**src/rtl/box_plotter_pkg.sv**
```systemverilog
// Shared types and defaults for the box plotter: FSM states, mode encoding, screen size.
package box_plotter_pkg;

    typedef enum logic [1:0] {
        StIdle = 2'd0,
        StDraw = 2'd1,
        StDone = 2'd2
    } state_e;

    typedef enum logic {
        ModeBox   = 1'b0,
        ModeClear = 1'b1
    } mode_e;

    localparam int unsigned SCREEN_W_DEF = 160;
    localparam int unsigned SCREEN_H_DEF = 120;

endpackage

```
**src/rtl/box_plotter_raster_counter.sv**
```systemverilog
// Nested dx/dy raster scan: dx runs 0..w_lim, then wraps and bumps dy.
module raster_counter #(
    parameter int unsigned X_W = 8,
    parameter int unsigned Y_W = 7
) (
    input  logic           clk_i,
    input  logic           rst_ni,
    input  logic           clr_i,
    input  logic           en_i,
    input  logic [X_W-1:0] w_lim_i,
    input  logic [Y_W-1:0] h_lim_i,
    output logic [X_W-1:0] dx_o,
    output logic [Y_W-1:0] dy_o,
    output logic           last_o
);

    logic [X_W-1:0] dx_q, dx_d;
    logic [Y_W-1:0] dy_q, dy_d;

    always_comb begin
        dx_d = dx_q;
        dy_d = dy_q;
        if (clr_i) begin
            dx_d = '0;
            dy_d = '0;
        end else if (en_i) begin
            if (dx_q == w_lim_i) begin
                dx_d = '0;
                dy_d = dy_q + 1'b1;
            end else begin
                dx_d = dx_q + 1'b1;
            end
        end
    end

    always_ff @(posedge clk_i) begin
        if (!rst_ni) begin
            dx_q <= '0;
            dy_q <= '0;
        end else begin
            dx_q <= dx_d;
            dy_q <= dy_d;
        end
    end

    assign dx_o   = dx_q;
    assign dy_o   = dy_q;
    assign last_o = (dx_q == w_lim_i) && (dy_q == h_lim_i);

endmodule

```
**src/rtl/box_plotter.sv**
```systemverilog
// Box / clear-screen plotter feeding a VGA adapter write port, one pixel per clock.
// Optional macro BOX_PLOTTER_CLIP_EN suppresses plot for pixels outside the screen.
module box_plotter
    import box_plotter_pkg::*;
#(
    parameter int unsigned X_W      = 8,
    parameter int unsigned Y_W      = 7,
    parameter int unsigned SZ_W     = 3,
    parameter int unsigned COLOUR_W = 3,
    parameter int unsigned SCREEN_W = SCREEN_W_DEF,
    parameter int unsigned SCREEN_H = SCREEN_H_DEF
) (
    input  logic                clock,
    input  logic                resetN,
    input  logic                start,
    input  logic                mode,
    input  logic [X_W-1:0]      x_in,
    input  logic [Y_W-1:0]      y_in,
    input  logic [SZ_W-1:0]     w_in,
    input  logic [SZ_W-1:0]     h_in,
    input  logic [COLOUR_W-1:0] colour_in,
    output logic                ready,
    output logic                done,
    output logic [X_W-1:0]      x_out,
    output logic [Y_W-1:0]      y_out,
    output logic [COLOUR_W-1:0] colour_out,
    output logic                plot
);

    state_e              state_q, state_d;
    logic [X_W-1:0]      x_q, x_d;
    logic [Y_W-1:0]      y_q, y_d;
    logic [X_W-1:0]      w_q, w_d;
    logic [Y_W-1:0]      h_q, h_d;
    logic [COLOUR_W-1:0] colour_q, colour_d;

    logic           accept;
    logic           drawing;
    logic           last;
    logic [X_W-1:0] dx;
    logic [Y_W-1:0] dy;

    assign accept  = start && (state_q == StIdle);
    assign drawing = (state_q == StDraw);

    always_comb begin
        state_d  = state_q;
        x_d      = x_q;
        y_d      = y_q;
        w_d      = w_q;
        h_d      = h_q;
        colour_d = colour_q;
        unique case (state_q)
            StIdle: begin
                if (accept) begin
                    state_d  = StDraw;
                    colour_d = colour_in;
                    if (mode == ModeClear) begin
                        x_d = '0;
                        y_d = '0;
                        w_d = X_W'(SCREEN_W - 1);
                        h_d = Y_W'(SCREEN_H - 1);
                    end else begin
                        x_d = x_in;
                        y_d = y_in;
                        w_d = X_W'(w_in);
                        h_d = Y_W'(h_in);
                    end
                end
            end
            StDraw:  if (last) state_d = StDone;
            StDone:  state_d = StIdle;
            default: state_d = StIdle;
        endcase
    end

    always_ff @(posedge clock) begin
        if (!resetN) begin
            state_q  <= StIdle;
            x_q      <= '0;
            y_q      <= '0;
            w_q      <= '0;
            h_q      <= '0;
            colour_q <= '0;
        end else begin
            state_q  <= state_d;
            x_q      <= x_d;
            y_q      <= y_d;
            w_q      <= w_d;
            h_q      <= h_d;
            colour_q <= colour_d;
        end
    end

    raster_counter #(
        .X_W (X_W),
        .Y_W (Y_W)
    ) u_raster (
        .clk_i   (clock),
        .rst_ni  (resetN),
        .clr_i   (accept),
        .en_i    (drawing),
        .w_lim_i (w_q),
        .h_lim_i (h_q),
        .dx_o    (dx),
        .dy_o    (dy),
        .last_o  (last)
    );

    assign x_out      = x_q + dx;
    assign y_out      = y_q + dy;
    assign colour_out = colour_q;
    assign ready      = (state_q == StIdle);
    assign done       = (state_q == StDone);

`ifdef BOX_PLOTTER_CLIP_EN
    // Compare the carry-extended sums so coordinates that wrapped are rejected too.
    logic [X_W:0] x_sum;
    logic [Y_W:0] y_sum;
    assign x_sum = {1'b0, x_q} + {1'b0, dx};
    assign y_sum = {1'b0, y_q} + {1'b0, dy};
    assign plot  = drawing && (x_sum < (X_W + 1)'(SCREEN_W)) && (y_sum < (Y_W + 1)'(SCREEN_H));
`else
    assign plot = drawing;
`endif

endmodule
```
**config.mk**
```make
export PLATFORM = asap7
export DESIGN_NAME = box_plotter
export DESIGN_NICKNAME = d
export VERILOG_FILES = /design/src/rtl/box_plotter_pkg.sv /design/src/rtl/box_plotter_raster_counter.sv /design/src/rtl/box_plotter.sv
export SDC_FILE = /design/constraint.sdc
export NUM_CORES = 1
export LEC_CHECK = 0
export BUFFER_PORTS_ARGS = -buffer_cell BUFx2_ASAP7_75t_R
export CORE_ASPECT_RATIO = 0.75
export CORE_MARGIN = 1.2
export CORE_UTILIZATION = 58
export CORNER = TC
export CTS_CLUSTER_SIZE = 30
export DETAILED_ROUTE_END_ITERATION = 10
export HOLD_SLACK_MARGIN = 8.0
export PLACE_DENSITY = 0.88
export SLEW_MARGIN = 20
export SYNTH_ARGS = -nofsm -noshare
export SYNTH_HDL_FRONTEND = slang
export SYNTH_HIERARCHICAL = 1
export SYNTH_MINIMUM_KEEP_SIZE = 0
export SYNTH_SLANG_ARGS = --single-unit
```
**constraint.sdc**
```tcl
# times in ps, capacitances in fF
create_clock -name clock -period 350 [get_ports clock]
set_clock_uncertainty 15 [all_clocks]
set_input_delay 17.5 -clock clock [delete_from_list [all_inputs] [get_ports clock]]
set_output_delay 17.5 -clock clock [all_outputs]
set_load 1 [all_outputs]
```
**asap7_excerpts/config.mk**
```make
# Excerpt of asap7/config.mk
# The design's config.mk overrides what is set with ?=.
export DONT_USE_CELLS          = *x1p*_ASAP7* *xp*_ASAP7*
export DONT_USE_CELLS          += SDF* ICG*
export IO_PLACER_H             ?= M4
export IO_PLACER_V             ?= M5
export MIN_ROUTING_LAYER       ?= M2
export MIN_CLK_ROUTING_LAYER   ?= M4
export MAX_ROUTING_LAYER       ?= M7
```
**asap7_excerpts/tech.lef**
```lef
# Excerpt of asap7/lef/asap7_tech_1x_201209.lef
LAYER M2
  TYPE ROUTING ;
  DIRECTION HORIZONTAL ;
  WIDTH 0.018 ;
  PITCH 0.045 0.036 ;
END M2
LAYER M3
  TYPE ROUTING ;
  DIRECTION VERTICAL ;
  PITCH 0.036 ;
  WIDTH 0.018 ;
END M3
LAYER M4
  TYPE ROUTING ;
  DIRECTION HORIZONTAL ;
  PITCH 0.048 ;
  WIDTH 0.024 ;
END M4
LAYER M5
  TYPE ROUTING ;
  DIRECTION VERTICAL ;
  PITCH 0.048 ;
  WIDTH 0.024 ;
END M5
LAYER M6
  TYPE ROUTING ;
  DIRECTION HORIZONTAL ;
  PITCH 0.064 ;
  WIDTH 0.032 ;
END M6
LAYER M7
  TYPE ROUTING ;
  DIRECTION VERTICAL ;
  PITCH 0.064 ;
  WIDTH 0.032 ;
  TYPE ROUTING ;
  DIRECTION VERTICAL ;
END M7
# Excerpt of asap7/lef/asap7sc7p5t_28_R_1x_220121a.lef
SITE asap7sc7p5t
  CLASS CORE ;
  SIZE 0.054 BY 0.270 ;
END asap7sc7p5t
```
**asap7_excerpts/setRC.tcl**
```tcl
# Excerpt of asap7/setRC.tcl
# Resistance in kohm and capacitance in fF, per um of wire. Final timing uses extracted values instead.
set_layer_rc -layer M2 -resistance 4.62311E-02 -capacitance 1.84542E-01
set_layer_rc -layer M3 -resistance 3.63251E-02 -capacitance 1.53955E-01
set_layer_rc -layer M4 -resistance 2.03083E-02 -capacitance 1.89434E-01
set_layer_rc -layer M5 -resistance 1.93005E-02 -capacitance 1.71593E-01
set_layer_rc -layer M6 -resistance 1.18619E-02 -capacitance 1.76146E-01
set_layer_rc -layer M7 -resistance 1.25311E-02 -capacitance 1.47030E-01
set_wire_rc -signal -resistance 3.23151E-02 -capacitance 1.73323E-01
set_wire_rc -clock -resistance 5.13971E-02 -capacitance 1.44549E-01
```
**asap7_excerpts/cells.lib**
```liberty
/* Excerpt of the cell library that the flow read, with its values unchanged. Cells: for some kinds
   of gate, the type with the most instances after synthesis of the first run. It also covers part
   of the worst setup path after synthesis of the first run. Some of that path's arcs have their
   delay table, in full. Where several tables fit an arc's edges, the slowest sets its delay; tables
   that set no delay on this path are left out. The other tables are samples, cut to their first
   index points. Units and nominal conditions, the same in each file, are given once. Other cells,
   attributes and tables are omitted. */
/* asap7/lib/NLDM/asap7sc7p5t_INVBUF_RVT_TT_nldm_220122.lib.gz */
library (asap7sc7p5t_INVBUF_RVT_TT_nldm_211120) {
  delay_model : table_lookup;
  capacitive_load_unit (1,ff);
  leakage_power_unit : "1pW";
  time_unit : "1ps";
  voltage_unit : "1V";
  nom_temperature : 25;
  nom_voltage : 0.7;
  operating_conditions (PVT_0P7V_25C) {
    process : 1;
    temperature : 25;
    voltage : 0.7;
  }
  cell (INVx1_ASAP7_75t_R) {
    area : 0.04374;
    leakage_power () {
      value : 51.1588;
    }
    pin (Y) {
      direction : output;
      function : "!A";
    }
    pin (A) {
      direction : input;
      capacitance : 0.619928;
    }
  }
}
/* asap7/lib/NLDM/asap7sc7p5t_OA_RVT_TT_nldm_211120.lib.gz */
library (asap7sc7p5t_OA_RVT_TT_nldm_211120) {
  cell (OA21x2_ASAP7_75t_R) {
    area : 0.10206;
    leakage_power () {
      value : 177.822;
    }
    pin (Y) {
      direction : output;
      function : "(A1 * B) + (A2 * B)";
    }
    pin (A1) {
      direction : input;
      capacitance : 0.554684;
    }
    pin (A2) {
      direction : input;
      capacitance : 0.584891;
    }
    pin (B) {
      direction : input;
      capacitance : 0.572654;
    }
  }
}
/* asap7/lib/NLDM/asap7sc7p5t_SEQ_RVT_TT_nldm_220123.lib */
library (asap7sc7p5t_SEQ_RVT_TT_nldm_220123) {
  power_lut_template (passive_power_template_7x1) {
    variable_1 : input_transition_time;
  }
  cell (DFFHQNx1_ASAP7_75t_R) {
    area : 0.2916;
    leakage_power () {
      value : 229.737;
    }
    pin (QN) {
      direction : output;
      function : "IQN";
    }
    pin (CLK) {
      direction : input;
      capacitance : 0.474736;
      internal_power () {
        when : "(!D * !QN)";
        fall_power (passive_power_template_7x1) {
          index_1 ("5, 10, 20");
          values ( \
            "0.573837, 0.570405, 0.564506" \
          );
        }
      }
    }
    pin (D) {
      direction : input;
      capacitance : 0.558822;
    }
    ff (IQN,IQNN) {
      clocked_on : "CLK";
      next_state : "!D";
    }
  }
}
/* asap7/lib/NLDM/asap7sc7p5t_SIMPLE_RVT_TT_nldm_211120.lib.gz */
library (asap7sc7p5t_SIMPLE_RVT_TT_nldm_211120) {
  lu_table_template (delay_template_7x7_x1) {
    variable_1 : input_net_transition;
    variable_2 : total_output_net_capacitance;
  }
  power_lut_template (power_template_7x7_x1) {
    variable_1 : input_transition_time;
    variable_2 : total_output_net_capacitance;
  }
  cell (AND3x1_ASAP7_75t_R) {
    area : 0.08748;
    leakage_power () {
      value : 100.76;
    }
    pin (Y) {
      direction : output;
      function : "(A * B * C)";
    }
    pin (A) {
      direction : input;
      capacitance : 0.589755;
    }
    pin (B) {
      direction : input;
      capacitance : 0.553015;
    }
    pin (C) {
      direction : input;
      capacitance : 0.55229;
    }
  }
  cell (MAJx2_ASAP7_75t_R) {
    area : 0.13122;
    pin (Y) {
      direction : output;
      function : "(A * B) + (A * C) + (B * C)";
      timing () {
        related_pin : "C";
        timing_sense : positive_unate;
        timing_type : combinational;
        when : "(!A * B)";
        cell_fall (delay_template_7x7_x1) {
          index_1 ("5, 10, 20, 40, 80, 160, 320");
          index_2 ("1.44, 2.88, 5.76, 11.52, 23.04, 46.08, 92.16");
          values ( \
            "27.1026, 30.654, 36.5086, 46.7065, 65.8418, 103.434, 178.365", \
            "28.7274, 32.2831, 38.1369, 48.3379, 67.4714, 105.066, 179.999", \
            "31.6061, 35.1627, 41.0159, 51.2183, 70.3566, 107.958, 182.889", \
            "36.8218, 40.3671, 46.2383, 56.4334, 75.5673, 113.171, 188.101", \
            "44.6411, 48.3506, 54.463, 64.8294, 84.0649, 121.66, 196.604", \
            "55.4399, 59.5234, 65.8787, 76.5576, 95.9765, 133.694, 208.677", \
            "70.453, 75.0153, 81.9651, 93.1067, 112.764, 150.518, 225.639" \
          );
        }
      }
    }
    pin (A) {
      direction : input;
      capacitance : 0.597618;
    }
    pin (B) {
      direction : input;
      capacitance : 1.12771;
    }
    pin (C) {
      direction : input;
      capacitance : 0.95901;
    }
  }
  cell (XNOR2x1_ASAP7_75t_R) {
    area : 0.17496;
    pin (Y) {
      direction : output;
      function : "(A * B) + (!A * !B)";
      timing () {
        related_pin : "B";
        timing_sense : positive_unate;
        timing_type : combinational;
        when : "A";
        cell_fall (delay_template_7x7_x1) {
          index_1 ("5, 10, 20, 40, 80, 160, 320");
          index_2 ("0.72, 1.44, 2.88, 5.76, 11.52, 23.04, 46.08");
          values ( \
            "17.3507, 19.8004, 24.2503, 32.6754, 49.1452, 81.8777, 147.213", \
            "19.1761, 21.5968, 26.0556, 34.4887, 50.9703, 83.7253, 149.04", \
            "22.696, 25.1206, 29.5674, 38.0097, 54.4997, 87.2699, 152.594", \
            "28.4958, 30.9651, 35.5032, 43.9435, 60.4816, 93.2513, 158.608", \
            "36.5114, 39.0664, 43.6352, 52.0927, 68.6626, 101.473, 166.807", \
            "47.3347, 50.1134, 54.8961, 63.4127, 79.9219, 112.735, 178.112", \
            "62.1633, 65.3265, 70.4781, 79.2042, 95.6688, 128.389, 193.74" \
          );
        }
      }
    }
    pin (A) {
      direction : input;
      capacitance : 1.51956;
    }
    pin (B) {
      direction : input;
      capacitance : 1.51635;
    }
  }
  cell (XNOR2x2_ASAP7_75t_R) {
    area : 0.16038;
    leakage_power () {
      value : 236.537;
    }
    pin (Y) {
      direction : output;
      function : "(A * B) + (!A * !B)";
      internal_power () {
        related_pin : "B";
        when : "!A";
        rise_power (power_template_7x7_x1) {
          index_1 ("5, 10");
          index_2 ("1.44, 2.88");
          values ( \
            "0.489691, 0.497529", \
            "0.485732, 0.493245" \
          );
        }
      }
    }
    pin (A) {
      direction : input;
      capacitance : 0.972655;
    }
    pin (B) {
      direction : input;
      capacitance : 0.940348;
    }
  }
}
```
# Yosys cells after proc, flatten, opt, wreduce, memory -nomap -nowiden

Cells that the tools add are included.

Register bits: 50
Input bits: 28
Output and inout port bits: 21

Add/subtract/negate cells: 4
Eq/ne operators: 6
Multiplexer cells: 8
Bitwise logic cells: 1
Reductions and logical operators: 7

Operator list:

| operator              | count |
|---|---|
| $mux W8               | 3 |
| $mux W7               | 2 |
| $add A8 B1 Y8 const B | 1 |
| $add A8 B8 Y8         | 1 |
| $eq A8 B8 Y1          | 1 |
| $add A7 B1 Y7 const B | 1 |
| $add A7 B7 Y7         | 1 |
| $eq A7 B7 Y1          | 1 |
| $reduce_and A2 Y1     | 3 |
| $mux W2               | 2 |
| $ne A2 B1 Y1 const B  | 2 |
| $pmux W2 S2           | 1 |
| $eq A2 B1 Y1 const B  | 1 |
| $eq A2 B2 Y1 const B  | 1 |
| $logic_and A1 B1 Y1   | 2 |
| $logic_not A2 Y1      | 1 |
| $reduce_or A2 Y1      | 1 |
| $not A1 Y1            | 1 |

# Depth between registers and ports, before layout

Gate-level depths: netlist of the first run.

Depth in word-level cells: 4
Depth in mapped cells: 8
Depth with buffers taken out: 8

# Modules after synthesis

The synthesis of the first run kept the hierarchy.

By module, submodules not included:

| module         | instances | cells an instance | area each (sq um) | seq. area each (sq um) |
|---|---|---|---|---|
| box_plotter    | 1         | 194               | 24.524            | 7.873 |
| raster_counter | 1         | 124               | 16.869            | 4.374 |

# Least setup slack after synthesis of the first run

Ideal clock, no wire load.

Path kind: register -> output
Start: register u_raster.dy_q[0] (netlist: u_raster/dy_o[0])
End: output y_out[6]
Data arrival time: 290.1 ps
Data required time: 317.5 ps
Path slack: 27.4 ps
Stages on the path, launching flop included: 9
Buffers on the path: 0
Path through: DFFHQNx1 INVx1 AND2x2 FAx1 MAJx2 MAJx2 MAJx2 MAJx2 XNOR2x1

Longest elaborated chain between the ends: 1

RTL lines:

| item                   | line                             | RTL |
|---|---|---|
| from (decl)            | box_plotter_raster_counter.sv:18 | `logic [Y_W-1:0] dy_q, dy_d;` |
| from (signal assigned) | box_plotter_raster_counter.sv:42 | `dy_q <= dy_d;` |
| $add A7 B7 Y7          | box_plotter.sv:111               | `assign y_out = y_q + dy;` |
| to (decl)              | box_plotter.sv:25                | `output logic [Y_W-1:0] y_out,` |

No other way between the ends.

# Final worst setup path of the first run

Ends and elaborated chain as after synthesis.

# Cells and area after synthesis of the first run, for the excerpt's cell types

Instances and area:

| cell                          | count | total area (sq um) |
|---|---|---|
| INVx1                         | 46    | 2.012 |
| DFFHQNx1                      | 42    | 12.247 |
| OA21x2                        | 24    | 2.449 |
| AND3x1                        | 23    | 2.012 |
| XNOR2x2                       | 21    | 3.368 |
| MAJx2                         | 13    | 1.706 |
| XNOR2x1                       | 12    | 2.100 |
| types not in the excerpt (27) | 137   | 15.499 |
| all cells                     | 318   | 41.393 |

# Cell delays on the worst setup path before layout of the first run

Ideal clock, no wire load.

Path kind: register -> output
Clock arrival at the launching flip-flop: 0.0 ps

Arc by arc:

| cell     | arc     | edges      | input slew (ps) | fanout | load (fF) | cell delay (ps) |
|---|---|---|---|---|---|---|
| DFFHQNx1 | CLK->QN | rise->fall | 0.0             | 5      | 3.68      | 60.7 |
| INVx1    | A->Y    | fall->rise | 40.0            | 6      | 3.80      | 32.0 |
| AND2x2   | B->Y    | rise->rise | 41.0            | 1      | 1.49      | 29.5 |
| FAx1     | CI->CON | rise->fall | 12.9            | 2      | 1.79      | 23.1 |
| MAJx2    | C->Y    | fall->fall | 39.2            | 1      | 0.96      | 35.4 |
| MAJx2    | C->Y    | fall->fall | 11.2            | 2      | 1.93      | 30.3 |
| MAJx2    | C->Y    | fall->fall | 14.4            | 1      | 0.96      | 28.8 |
| MAJx2    | C->Y    | fall->fall | 11.2            | 1      | 1.52      | 29.3 |
| XNOR2x1  | B->Y    | fall->fall | 12.9            | 1      | 1.00      | 21.1 |

Data arrival time: 290.1 ps
Data required time: 317.5 ps
Path slack: 27.4 ps

==> results of run 1 <==
==> cells by family (layout without fill, tap and decap cells) <==
logic type | Yosys count | count (layout)
other | 1 | 5
AO/OA/AOI/OAI | 56 | 56
flip-flops | 42 | 42
AND/OR/NAND/NOR | 93 | 93
adder cells (fa/ha/maj) | 15 | 15
XOR/XNOR | 50 | 50
buffers and inverters | 61 | 204
==> through the flow <==
stage | hold WS [ps] | utilization [%] | instances | TNS (ps)
2_1_floorplan | 21.9 | - | 322 | 0
5_1_grt | 10.3 | 79.8 | 517 | -124
6_report | 13.3 | 79.8 | 517 | -106
3_3_place_gp | 38.1 | 68.5 | 421 | 0
3_5_place_dp | 38.6 | 68.5 | 421 | 0
4_1_cts | 10.0 | 79.0 | 512 | -50.2
==> how the worst min path moves through the flow <==
stage	startpoint	end	slack [ps]	cells past startpoint
global placement	colour_in[0]	colour_out[0]	38	2
detailed placement	colour_in[1]	colour_out[1]	39	2
global route	resetN	state_q[1]	10	3
finish	resetN	state_q[1]	13	3
CTS	resetN	state_q[1]	10	3
floorplan	colour_in[0]	colour_out[0]	22	1
==> flip-flops by register name, summed over array words and instances (netlist names) <==
name / cells
u_raster/dx_o: 8
x_q: 8
u_raster/dy_o: 7
y_q: 7
h_q: 4
colour_out: 3
w_q: 3
state_q: 2
==> layout make-up <==
type                       instances  area, um^2
sequential                        42        12.3
timing repair buffer             146        11.1
multi-input combinational        214        26.0
tap                               52        1.52
clock inverter                     2       0.190
inverter                          50        2.30
clock buffer                       6       0.569
tie                                5       0.219
fill                             194        13.7
==> power groups by stage <==
stage | sequential [mW] | combinational (mW) | clock [mW]
2_1_floorplan | 0.158 | 0.0526 | 0
3_5_place_dp | 0.158 | 0.0656 | 0
5_1_grt | 0.153 | 0.0867 | 0.0864
3_3_place_gp | 0.158 | 0.0648 | 0
6_report | 0.152 | 0.0848 | 0.0853
4_1_cts | 0.152 | 0.0798 | 0.0811
==> per-layer routing <==
metal	GRT usage, %	up-vias
M7	0	-
M6	0	0
M5	2.41	0
M4	3.85	56
M3	23.6	357
M2	23.1	2017
M1	-	1331
==> placed cells by master (no fill, tap or decap), types with 3 or more instances in the layout <==
cell,instances
AND2x2_ASAP7_75t_R,7
AND3x1_ASAP7_75t_R,23
AND4x1_ASAP7_75t_R,8
AND5x1_ASAP7_75t_R,5
BUFx2_ASAP7_75t_R,121
BUFx3_ASAP7_75t_R,30
DFFHQNx1_ASAP7_75t_R,39
DFFHQNx2_ASAP7_75t_R,3
INVx1_ASAP7_75t_R,43
INVx2_ASAP7_75t_R,6
MAJx2_ASAP7_75t_R,13
NAND2x1_ASAP7_75t_R,5
NOR2x1_ASAP7_75t_R,18
OA211x2_ASAP7_75t_R,15
OA21x2_ASAP7_75t_R,24
OA31x2_ASAP7_75t_R,6
OAI21x1_ASAP7_75t_R,5
OR2x2_ASAP7_75t_R,7
OR3x1_ASAP7_75t_R,10
OR4x1_ASAP7_75t_R,4
TIELOx1_ASAP7_75t_R,5
XNOR2x1_ASAP7_75t_R,12
XNOR2x2_ASAP7_75t_R,21
XOR2x2_ASAP7_75t_R,17
==> worst max-delay path: cells and delay by family, from the launching register on <==
family,cells,cell delay (ps)
buffers and inverters,2,39
flip-flops,1,66
adder cells (fa/ha/maj),5,154
XOR/XNOR,1,21
AND/OR/NAND/NOR,1,26
==> what timing repair did <==
item / in CTS / in global routing
resized for setup: 7 / 6
hold buffers: 73 / 0
endpoints found under the hold margin: 26 / 0
endpoints found under the setup margin: 4 / 6
pin swaps: 2 / 10
setup buffers: 11 / 6
==> flow_results.xml, run 1 <==
<?xml version="1.0" encoding="UTF-8"?>
<metrics>
  <group name="timing">
    <metric name="final.setup.worst_slack" unit="ps">-50.0</metric>
    <metric name="finalMaxSlewViolations" unit="">0</metric>
    <metric name="layout_worst_path_cycle_share" unit="%">114</metric>
    <metric name="timing.final.crit_period" unit="ps">400</metric>
    <metric name="fmax" unit="MHz">2500</metric>
    <metric name="hold_violations" unit="">0</metric>
    <metric name="final_setup_violation_count" unit="">4</metric>
    <metric name="worst_pin_slew" unit="ps">130</metric>
    <metric name="grt_setup_unrepaired" unit="">true</metric>
    <metric name="slew-limit-headroom" unit="%">59.5</metric>
  </group>
  <group name="placement">
    <metric name="hpwl" unit="um">589</metric>
    <metric name="port_buffers" unit="">48</metric>
    <metric name="dpl-instance-area" unit="um^2">46.5</metric>
    <metric name="place_congestion" unit="">0.586</metric>
    <metric name="placement.setup.worst_slack" unit="ps">30.4</metric>
  </group>
  <group name="floorplanning">
    <metric name="die_height" unit="um">9.72</metric>
    <metric name="floorplan.initialDensity" unit="%">61.0</metric>
    <metric name="die-area" unit="um^2">118</metric>
    <metric name="std_cell_rows" unit="">26</metric>
    <metric name="design.portCount" unit="">49</metric>
    <metric name="fp.dieW" unit="um">12.2</metric>
    <metric name="design.core.area" unit="um^2">67.9</metric>
  </group>
  <group name="yosys">
    <metric name="synth_async_sr_flop_share" unit="%">0</metric>
    <metric name="synth.distinct_cells" unit="">34</metric>
    <metric name="dominant_combinational_cell_family_by_area_after_synthesis" unit="">simple AND/OR/NAND/NOR gates</metric>
    <metric name="post_synth_most_frequent_cells" unit="">INVx1_ASAP7_75t_R, DFFHQNx1_ASAP7_75t_R, OA21x2_ASAP7_75t_R, AND3x1_ASAP7_75t_R, XNOR2x2_ASAP7_75t_R</metric>
    <metric name="post_synth_xor_area_fraction" unit="%">19.8</metric>
    <metric name="synth_largest_type_area_fraction" unit="%">29.6</metric>
    <metric name="ys_top_cells_by_area" unit="">DFFHQNx1_ASAP7_75t_R, XNOR2x2_ASAP7_75t_R, XOR2x2_ASAP7_75t_R</metric>
    <metric name="synth.yosys.seq_area_share" unit="%">29.6</metric>
    <metric name="ys.warnings.count" unit="">33</metric>
    <metric name="dominantRegCellSynth" unit="">DFFHQNx1_ASAP7_75t_R</metric>
    <metric name="post-synth-top-area-cell" unit="">DFFHQNx1_ASAP7_75t_R</metric>
    <metric name="syn-cell-area" unit="um^2">41.4</metric>
    <metric name="synth_adder_area_share" unit="%">5.11</metric>
    <metric name="synth_seq_cells" unit="">42</metric>
    <metric name="share_of_the_synthesized_area_in_compound_gates_ao_oa_aoi_oai" unit="%">16.7</metric>
    <metric name="post_synth_and_or_nand_nor_area_fraction" unit="%">20.9</metric>
    <metric name="synthesized_netlist_cell_count" unit="">318</metric>
    <metric name="syn_avg_cell_area" unit="um^2">0.130</metric>
    <metric name="yosys.cell_count.top_type" unit="">INVx1_ASAP7_75t_R</metric>
  </group>
  <group name="layout">
    <metric name="final_layout_size_suffix_gt1_share" unit="%">60.4</metric>
    <metric name="diodes" unit="">0</metric>
    <metric name="post_route_cell_area" unit="um^2">54.1</metric>
    <metric name="syn2layout_area_growth" unit="%">30.7</metric>
    <metric name="nets" unit="">494</metric>
  </group>
  <group name="flow_run">
    <metric name="max-cap-violations" unit="">0</metric>
  </group>
  <group name="power">
    <metric name="power" unit="uW">322</metric>
    <metric name="netSwitchingPower" unit="uW">100</metric>
    <metric name="pwr-share-clk" unit="%">26.4</metric>
    <metric name="p_per_area" unit="nW/um^2">5960</metric>
    <metric name="power_report.internal_total" unit="uW">222</metric>
    <metric name="p_leak" unit="nW">55.6</metric>
    <metric name="worst_ir_drop_vdd" unit="uV">2730</metric>
    <metric name="power.share.sequential" unit="%">47.3</metric>
    <metric name="comb_power_share" unit="%">26.3</metric>
    <metric name="swShare" unit="%">31.1</metric>
  </group>
  <group name="clock_network">
    <metric name="clock_tree_from_tritoncts" unit="">done</metric>
    <metric name="clock-root-buffer" unit="">BUFx2_ASAP7_75t_R</metric>
    <metric name="cts.htree.levels" unit="">2</metric>
    <metric name="cts.sinks" unit="">42</metric>
    <metric name="post_cts_clock_slew_at_the_launch_and_capture_registers_of_the_worst_setup_and_hold_paths" unit="ps">46</metric>
    <metric name="clock_latency" unit="ps">60</metric>
    <metric name="cts_inserted_buffers" unit="">5</metric>
    <metric name="clock_tree.buffer_depth" unit="">2</metric>
  </group>
  <group name="detailed_routing">
    <metric name="wl_m4" unit="um">156</metric>
    <metric name="drt-wirelength-per-cell" unit="um">2.27</metric>
    <metric name="routed_wirelength" unit="um">1180</metric>
    <metric name="m2_layer_wirelength_in_the_final_routing" unit="um">364</metric>
    <metric name="vias_per_cell" unit="">7.27</metric>
    <metric name="routed-via-count" unit="">3761</metric>
    <metric name="highest-signal-layer" unit="">M5</metric>
    <metric name="first_pass_iteration_count_of_the_detailed_router" unit="">4</metric>
    <metric name="drt.antenna.violating_nets" unit="">0</metric>
    <metric name="route.detailed.drc" unit="">0</metric>
    <metric name="route.m3.wl" unit="um">618</metric>
    <metric name="first_iter_violations" unit="">68</metric>
  </group>
  <group name="worst_setup_path">
    <metric name="crit-reg2reg-launch" unit="">state_q[1]</metric>
    <metric name="critical_path_s_largest_stage_delay" unit="ps">66</metric>
    <metric name="worst-setup-path-type" unit="">register to primary output</metric>
    <metric name="cell_by_cell_trace_of_the_critical_path" unit="">INVx1 -&gt; AND2x2 -&gt; FAx1 -&gt; MAJx2 -&gt; MAJx2 -&gt; MAJx2 -&gt; MAJx2 -&gt; XNOR2x1 -&gt; BUFx3</metric>
    <metric name="cp.required" unit="ps">318</metric>
    <metric name="critical_path_peak_fanout" unit="">2</metric>
    <metric name="slowest_stage" unit="">DFFHQNx1_ASAP7_75t_R</metric>
    <metric name="reg2reg_to" unit="">x_q[4]</metric>
    <metric name="startpoint_type" unit="">register</metric>
    <metric name="cell_occurring_most_often_along_the_worst_timing_path" unit="">MAJx2_ASAP7_75t_R</metric>
    <metric name="timing.critical_path.from" unit="">u_raster/dy_o[0]</metric>
    <metric name="worstPathArrival" unit="ps">368</metric>
    <metric name="r2r_cell_count" unit="">8</metric>
    <metric name="setup.worst_path.end_class" unit="">primary output</metric>
    <metric name="slack_of_the_worst_reg_to_reg_path" unit="ps">20</metric>
    <metric name="end_point_of_the_critical_path" unit="">y_out[6]</metric>
  </group>
  <group name="global_route">
    <metric name="grt_pass1_vias" unit="">3345</metric>
    <metric name="grt.total_usage" unit="%">11.0</metric>
    <metric name="grt-ovfl-total" unit="">0</metric>
    <metric name="global_route_wire_length_before_repair" unit="um">1690</metric>
    <metric name="grt_start_max_net_pins" unit="">43</metric>
  </group>
  <group name="outcome">
    <metric name="violations_in_the_final_reports" unit="">negative setup slack</metric>
    <metric name="run_status" unit="">complete, but fails checks</metric>
  </group>
  <group name="hold_path">
    <metric name="hold_path_class" unit="">input pin to register</metric>
  </group>
</metrics>
No activity file was read; power rests on OpenSTA's default activity.
==> run 2: changes to the inputs <==
--- a/config.mk
+++ b/config.mk
@@ -6,14 +6,16 @@
 export NUM_CORES = 1
 export LEC_CHECK = 0
 export BUFFER_PORTS_ARGS = -buffer_cell BUFx2_ASAP7_75t_R
+export CELL_PAD_IN_SITES_DETAIL_PLACEMENT = 1
+export CELL_PAD_IN_SITES_GLOBAL_PLACEMENT = 1
 export CORE_ASPECT_RATIO = 0.75
 export CORE_MARGIN = 1.2
-export CORE_UTILIZATION = 58
+export CORE_UTILIZATION = 46
 export CORNER = TC
 export CTS_CLUSTER_SIZE = 30
 export DETAILED_ROUTE_END_ITERATION = 10
 export HOLD_SLACK_MARGIN = 8.0
-export PLACE_DENSITY = 0.88
+export PLACE_DENSITY = 0.89
 export SLEW_MARGIN = 20
 export SYNTH_ARGS = -nofsm -noshare
 export SYNTH_HDL_FRONTEND = slang
==> run 2 against run 1 <==
The flow still finishes with violations (negative setup slack). Combinational power increased by 0.7%. Non-clock buffer count decreased by 11. Total power increased by 3.9%. Worst setup slack improved by 7.2 ps. Clock power increased by 13%. Fmax increased by 1.8%. First-iteration DRC count increased by 16%. Critical path depth unchanged. Sequential share of layout area increased by 0.22 points. Count of clock-buffer cells in the layout increased by 1. Wire length increased by 29%. Design area decreased by 0.94%. Largest power group unchanged.
==> flow_results.xml, run 2 (same netlist as run 1, synthesis figures left out) <==
<?xml version="1.0" encoding="UTF-8"?>
<metrics>
  <group name="worst_setup_path">
    <metric name="critical_path_peak_fanout" unit="">2</metric>
    <metric name="worstPathArrival" unit="ps">360</metric>
    <metric name="critical_path_s_largest_stage_delay" unit="ps">61</metric>
    <metric name="cell_occurring_most_often_along_the_worst_timing_path" unit="">MAJx2_ASAP7_75t_R</metric>
    <metric name="worst-setup-path-type" unit="">register to primary output</metric>
    <metric name="cell_by_cell_trace_of_the_critical_path" unit="">INVx1 -&gt; AND2x2 -&gt; FAx1 -&gt; MAJx2 -&gt; MAJx2 -&gt; MAJx2 -&gt; MAJx2 -&gt; XNOR2x1 -&gt; BUFx3</metric>
    <metric name="timing.critical_path.max_delay_family" unit="">adder cells</metric>
    <metric name="critical_path_buf_inv_count" unit="">2</metric>
    <metric name="setup.worst_path.end_class" unit="">primary output</metric>
    <metric name="slowest_stage" unit="">DFFHQNx1_ASAP7_75t_R</metric>
    <metric name="startpoint_type" unit="">register</metric>
    <metric name="cp.required" unit="ps">318</metric>
  </group>
  <group name="layout">
    <metric name="layout.cells.most_common_list" unit="">BUFx2_ASAP7_75t_R, INVx1_ASAP7_75t_R, DFFHQNx1_ASAP7_75t_R</metric>
    <metric name="final_layout_size_suffix_gt1_share" unit="%">59.5</metric>
    <metric name="syn2layout_area_growth" unit="%">29.5</metric>
    <metric name="post_route_cell_area" unit="um^2">53.6</metric>
    <metric name="number_of_fillers_in_the_final_layout" unit="">653</metric>
    <metric name="mostFrequentLayoutCell" unit="">BUFx2_ASAP7_75t_R</metric>
    <metric name="nets" unit="">483</metric>
    <metric name="final_core_util" unit="%">62.8</metric>
    <metric name="diodes" unit="">0</metric>
  </group>
  <group name="floorplanning">
    <metric name="die-area" unit="um^2">142</metric>
    <metric name="fp.dieW" unit="um">13.4</metric>
    <metric name="std_cell_rows" unit="">29</metric>
    <metric name="design.core.area" unit="um^2">85.4</metric>
    <metric name="die_height" unit="um">10.6</metric>
    <metric name="floorplan.initialDensity" unit="%">48.5</metric>
    <metric name="design.portCount" unit="">49</metric>
  </group>
  <group name="timing">
    <metric name="layout_worst_path_cycle_share" unit="%">112</metric>
    <metric name="final_setup_violation_count" unit="">3</metric>
    <metric name="grt_setup_unrepaired" unit="">true</metric>
    <metric name="slew-limit-headroom" unit="%">59.1</metric>
    <metric name="hold_violations" unit="">0</metric>
    <metric name="timing.final.crit_period" unit="ps">393</metric>
    <metric name="hold-worst-slack" unit="ps">9.32</metric>
    <metric name="final.setup.worst_slack" unit="ps">-42.8</metric>
    <metric name="worst_pin_slew" unit="ps">131</metric>
    <metric name="finalMaxSlewViolations" unit="">0</metric>
    <metric name="fmax" unit="MHz">2550</metric>
  </group>
  <group name="hold_path">
    <metric name="hold_path_class" unit="">input pin to register</metric>
  </group>
  <group name="clock_network">
    <metric name="clock_tree.buffer_depth" unit="">2</metric>
    <metric name="post_cts_clock_slew_at_the_launch_and_capture_registers_of_the_worst_setup_and_hold_paths" unit="ps">30</metric>
    <metric name="cts.sinks" unit="">42</metric>
    <metric name="clock-root-buffer" unit="">BUFx4_ASAP7_75t_R</metric>
    <metric name="cts_inserted_buffers" unit="">5</metric>
    <metric name="cts.htree.levels" unit="">2</metric>
    <metric name="clock_tree_from_tritoncts" unit="">done</metric>
    <metric name="clock_latency" unit="ps">59</metric>
  </group>
  <group name="power">
    <metric name="worst_ir_drop_vdd" unit="uV">3230</metric>
    <metric name="p_leak" unit="nW">54.6</metric>
    <metric name="power" unit="uW">335</metric>
    <metric name="p_per_area" unit="nW/um^2">6250</metric>
  </group>
  <group name="placement">
    <metric name="hpwl" unit="um">702</metric>
    <metric name="dpl-instance-area" unit="um^2">46.7</metric>
    <metric name="placement.setup.worst_slack" unit="ps">29.9</metric>
    <metric name="port_buffers" unit="">48</metric>
    <metric name="place_congestion" unit="">0.579</metric>
  </group>
  <group name="detailed_routing">
    <metric name="routed-via-count" unit="">3929</metric>
    <metric name="route.detailed.drc" unit="">0</metric>
    <metric name="drt.antenna.violating_nets" unit="">0</metric>
    <metric name="first_pass_iteration_count_of_the_detailed_router" unit="">4</metric>
    <metric name="first_iter_violations" unit="">79</metric>
    <metric name="vias_per_cell" unit="">7.67</metric>
    <metric name="drt-wirelength-per-cell" unit="um">2.96</metric>
    <metric name="routed_wirelength" unit="um">1520</metric>
  </group>
  <group name="outcome">
    <metric name="violations_in_the_final_reports" unit="">negative setup slack</metric>
    <metric name="run_status" unit="">complete, but fails checks</metric>
  </group>
  <group name="global_route">
    <metric name="grt_start_max_net_pins" unit="">43</metric>
    <metric name="grt.total_usage" unit="%">11.3</metric>
    <metric name="grt_pass1_vias" unit="">3578</metric>
    <metric name="global_route_wire_length_before_repair" unit="um">2020</metric>
    <metric name="grt-ovfl-total" unit="">0</metric>
  </group>
  <group name="flow_run">
    <metric name="max-cap-violations" unit="">0</metric>
  </group>
</metrics>
run 2: worst min-delay path: stages:
cell and delay, ps:
BUFx2_ASAP7_75t_R 13, BUFx2_ASAP7_75t_R 16, OR3x1_ASAP7_75t_R 13, OA211x2_ASAP7_75t_R 23
run 2: final timing paths:
check / startpoint / end / slack (ps) / cells past startpoint
worst max-delay path: u_raster/dy_o[0] / y_out[6] / -43 / 9
worst max register to register: h_q[5] / u_raster/dx_o[6] / 11 / 5
worst min register to register: h_q[2] / h_q[2] / 67 / 2
worst min-delay path: w_in[0] / w_q[0] / 9 / 4
run 2: what timing repair did:
item,in CTS,in global routing
pin swaps,2,9
setup buffers,9,7
hold buffers,61,1
resized for setup,7,5
setup endpoints to repair,4,6
endpoints found under the hold margin,26,4
run 2: where the power goes:
group	switching, mW	internal (mW)
Clock	0.0538	0.0426
Combinational	0.0425	0.0429
Sequential	0.00501	0.148
run 2: metrics by stage:
step                      instances  TNS (ps)
final                           512     -82.6
after global routing            512      -106
after CTS                       505     -45.0
after detailed placement        427         0
after global placement          427         0
after floorplan                 322         0
run 2: per-layer routing:
| layer | up-vias | global-route usage, % | routed length, um |
|---|---|---|---|
| M1 | 1309 | - | - |
| M2 | 2186 | 24.8 | 498 |
| M3 | 383 | 23.9 | 774 |
| M4 | 51 | 3.09 | 183 |
| M5 | 0 | 2.51 | 59 |
| M6 | 0 | 0 | 0 |
| M7 | - | 0 | 0 |
run 2: cell type report:
cell class / instances / area (um^2) / share of cell area [%]
clock inverter: 1 / 0.102 / 0.190
inverter: 50 / 2.30 / 4.30
tie: 5 / 0.219 / 0.408
sequential: 42 / 12.3 / 22.9
tap: 58 / 1.69 / 3.15
clock buffer: 7 / 0.787 / 1.47
multi-input combinational: 214 / 26.0 / 48.4
timing repair buffer: 135 / 10.3 / 19.1
==> run 3: changes to the inputs <==
--- a/config.mk
+++ b/config.mk
@@ -15,7 +15,7 @@
 export CTS_CLUSTER_SIZE = 30
 export DETAILED_ROUTE_END_ITERATION = 10
 export HOLD_SLACK_MARGIN = 8.0
-export PLACE_DENSITY = 0.89
+export PLACE_DENSITY = 0.81
 export SLEW_MARGIN = 20
 export SYNTH_ARGS = -nofsm -noshare
 export SYNTH_HDL_FRONTEND = slang
==> run 3 against run 2 <==
The flow still finishes with violations (negative setup slack). Wire length decreased by 13%. Utilization grew 0.96 points. Fmax is 0.66% lower. Global-route usage down 1.5 points. Worst hold slack improved by 8.0 ps. Combinational power about the same. Worst setup slack got worse by 2.6 ps. Sequential power barely moved.
==> flow_results.xml, run 3 (same netlist as run 1, synthesis figures left out) <==
<?xml version="1.0" encoding="UTF-8"?>
<metrics>
  <group name="outcome">
    <metric name="run_status" unit="">complete, but fails checks</metric>
    <metric name="violations_in_the_final_reports" unit="">negative setup slack</metric>
  </group>
  <group name="timing">
    <metric name="fmax" unit="MHz">2530</metric>
    <metric name="worst_pin_slew" unit="ps">127</metric>
    <metric name="totalNegativeSetupSlack" unit="ps">-72.8</metric>
    <metric name="hold_violations" unit="">0</metric>
    <metric name="slew-limit-headroom" unit="%">60.3</metric>
    <metric name="final.setup.worst_slack" unit="ps">-45.4</metric>
    <metric name="timing.final.crit_period" unit="ps">395</metric>
    <metric name="grt_setup_unrepaired" unit="">true</metric>
    <metric name="final_setup_violation_count" unit="">2</metric>
    <metric name="finalMaxSlewViolations" unit="">0</metric>
    <metric name="layout_worst_path_cycle_share" unit="%">113</metric>
  </group>
  <group name="worst_setup_path">
    <metric name="critical_path_s_largest_stage_delay" unit="ps">58</metric>
    <metric name="r2r_cell_count" unit="">7</metric>
    <metric name="slack_of_the_worst_reg_to_reg_path" unit="ps">32</metric>
    <metric name="critical_path_peak_fanout" unit="">2</metric>
    <metric name="cell_occurring_most_often_along_the_worst_timing_path" unit="">MAJx2_ASAP7_75t_R</metric>
    <metric name="crit-reg2reg-launch" unit="">state_q[1]</metric>
    <metric name="worstPathArrival" unit="ps">363</metric>
    <metric name="cell_by_cell_trace_of_the_critical_path" unit="">INVx1 -&gt; AND2x2 -&gt; FAx1 -&gt; MAJx2 -&gt; MAJx2 -&gt; MAJx2 -&gt; MAJx2 -&gt; XNOR2x1 -&gt; BUFx3</metric>
    <metric name="reg2reg_to" unit="">colour_out[2]</metric>
    <metric name="setup.worst_path.end_class" unit="">primary output</metric>
    <metric name="cp.required" unit="ps">318</metric>
    <metric name="worst-setup-path-type" unit="">register to primary output</metric>
    <metric name="startpoint_type" unit="">register</metric>
    <metric name="slowest_stage" unit="">DFFHQNx1_ASAP7_75t_R</metric>
  </group>
  <group name="global_route">
    <metric name="global_route_wire_length_before_repair" unit="um">1780</metric>
    <metric name="grt-ovfl-total" unit="">0</metric>
    <metric name="grt.total_usage" unit="%">9.81</metric>
    <metric name="grt_start_max_net_pins" unit="">35</metric>
    <metric name="grt_pass1_vias" unit="">3474</metric>
  </group>
  <group name="hold_path">
    <metric name="min_to" unit="">colour_out[0]</metric>
    <metric name="launch_instance_of_the_worst_min_delay_path" unit="">start</metric>
    <metric name="hold_path_class" unit="">input pin to register</metric>
    <metric name="whs_path_depth" unit="">4</metric>
  </group>
  <group name="layout">
    <metric name="final_layout_size_suffix_gt1_share" unit="%">59.9</metric>
    <metric name="multi_input_area" unit="um^2">25.9</metric>
    <metric name="mostFrequentLayoutCell" unit="">BUFx2_ASAP7_75t_R</metric>
    <metric name="final_core_util" unit="%">63.7</metric>
    <metric name="number_of_fillers_in_the_final_layout" unit="">656</metric>
    <metric name="final-seq-area" unit="um^2">12.3</metric>
    <metric name="instances_no_fill" unit="">522</metric>
    <metric name="syn2layout_area_growth" unit="%">31.5</metric>
    <metric name="nets" unit="">493</metric>
    <metric name="diodes" unit="">0</metric>
    <metric name="layout.cells.most_common_list" unit="">BUFx2_ASAP7_75t_R, INVx1_ASAP7_75t_R, DFFHQNx1_ASAP7_75t_R</metric>
  </group>
  <group name="clock_network">
    <metric name="clock-root-buffer" unit="">BUFx4_ASAP7_75t_R</metric>
    <metric name="post_cts_clock_slew_at_the_launch_and_capture_registers_of_the_worst_setup_and_hold_paths" unit="ps">27</metric>
    <metric name="cts_inserted_buffers" unit="">5</metric>
    <metric name="cts.htree.levels" unit="">2</metric>
    <metric name="clock_tree.buffer_depth" unit="">2</metric>
    <metric name="clock_latency" unit="ps">58</metric>
    <metric name="clock_tree_from_tritoncts" unit="">done</metric>
    <metric name="cts.sinks" unit="">42</metric>
  </group>
  <group name="floorplanning">
    <metric name="design.core.area" unit="um^2">85.4</metric>
    <metric name="std_cell_rows" unit="">29</metric>
    <metric name="design.portCount" unit="">49</metric>
    <metric name="die_height" unit="um">10.6</metric>
    <metric name="floorplan.initialDensity" unit="%">48.5</metric>
    <metric name="die-area" unit="um^2">142</metric>
    <metric name="fp.dieW" unit="um">13.4</metric>
  </group>
  <group name="detailed_routing">
    <metric name="route.detailed.drc" unit="">0</metric>
    <metric name="routed-via-count" unit="">3679</metric>
    <metric name="routed_wirelength" unit="um">1320</metric>
    <metric name="vias_per_cell" unit="">7.05</metric>
    <metric name="first_pass_iteration_count_of_the_detailed_router" unit="">4</metric>
    <metric name="drt.antenna.violating_nets" unit="">0</metric>
    <metric name="drt-wirelength-per-cell" unit="um">2.53</metric>
    <metric name="m2_layer_wirelength_in_the_final_routing" unit="um">472</metric>
    <metric name="route.m3.wl" unit="um">674</metric>
    <metric name="first_iter_violations" unit="">93</metric>
    <metric name="wl_m4" unit="um">129</metric>
  </group>
  <group name="power">
    <metric name="power" unit="uW">332</metric>
    <metric name="worst_ir_drop_vdd" unit="uV">2170</metric>
    <metric name="p_per_area" unit="nW/um^2">6100</metric>
    <metric name="p_leak" unit="nW">55.9</metric>
  </group>
  <group name="placement">
    <metric name="placement.setup.worst_slack" unit="ps">29.8</metric>
    <metric name="place_congestion" unit="">0.587</metric>
    <metric name="placed_cells" unit="">430</metric>
    <metric name="hpwl" unit="um">660</metric>
    <metric name="port_buffers" unit="">48</metric>
  </group>
  <group name="flow_run">
    <metric name="max-cap-violations" unit="">0</metric>
  </group>
</metrics>
## run 3: cell count changes in the layout (fill, tap and decap cells not counted), sizes merged
cell  before  now
BUF      142  152
## run 3: worst max-delay path by stage
stage | depth (start not counted) | from | to
floorplan | 8 | u_raster/dy_o[0] | y_out[6]
global placement | 9 | y_q[0] | y_out[6]
detailed placement | 9 | y_q[0] | y_out[6]
CTS | 9 | u_raster/dy_o[0] | y_out[6]
global route | 9 | u_raster/dy_o[0] | y_out[6]
finish | 9 | u_raster/dy_o[0] | y_out[6]
## run 3: what timing repair did
| item | CTS | global route |
|---|---|---|
| setup buffers | 10 | 9 |
| pin swaps | 3 | 6 |
| hold buffers | 67 | 0 |
| gates resized for setup | 7 | 2 |
| hold endpoints to repair | 26 | 0 |
| endpoints found under the setup margin | 4 | 4 |
## run 3: critical path: cells and delay by family, from the launching register on
kind | cells | cell delay, ps
adder cells (fa/ha/maj) | 5 | 157
buffers and inverters | 2 | 39
flip-flops | 1 | 58
XOR/XNOR | 1 | 22
AND/OR/NAND/NOR | 1 | 27
## run 3: layout make-up
cell class                      count  share of cell area [%]
Multi-Input combinational cell    214                    47.7
Sequential cell                    42                    22.6
Timing Repair Buffer              145                    20.4
Inverter                           50                    4.21
Tap cell                           58                    3.11
Clock buffer                        7                    1.45
Tie cell                            5                   0.402
Clock inverter                      1                   0.188
## run 3: power breakdown
group / total (mW) / internal (mW) / leakage, nW / switching [mW]
logic: 0.0855 / 0.0448 / 45.4 / 0.0407
registers: 0.153 / 0.148 / 9.49 / 0.00446
clock network: 0.0934 / 0.0425 / 1.10 / 0.0508
## run 3: metal layers
metal  vias to the layer above  share of wire (%)  track usage, %
M7                           -                  0               0
M1                        1329                  -               -
M6                           0                  0               0
M3                         251                 51            20.5
M4                          47                9.8            2.67
M2                        2052                 36            21.8
M5                           0                3.6            2.21
## run 3: stage by stage
step	instance area, um^2	hold WS, ps
after CTS	53.7	12.8
after detailed placement	47.0	38.7
final	54.4	17.4
after floorplan	41.6	21.9
after global placement	47.0	38.2
after global routing	54.4	16.5
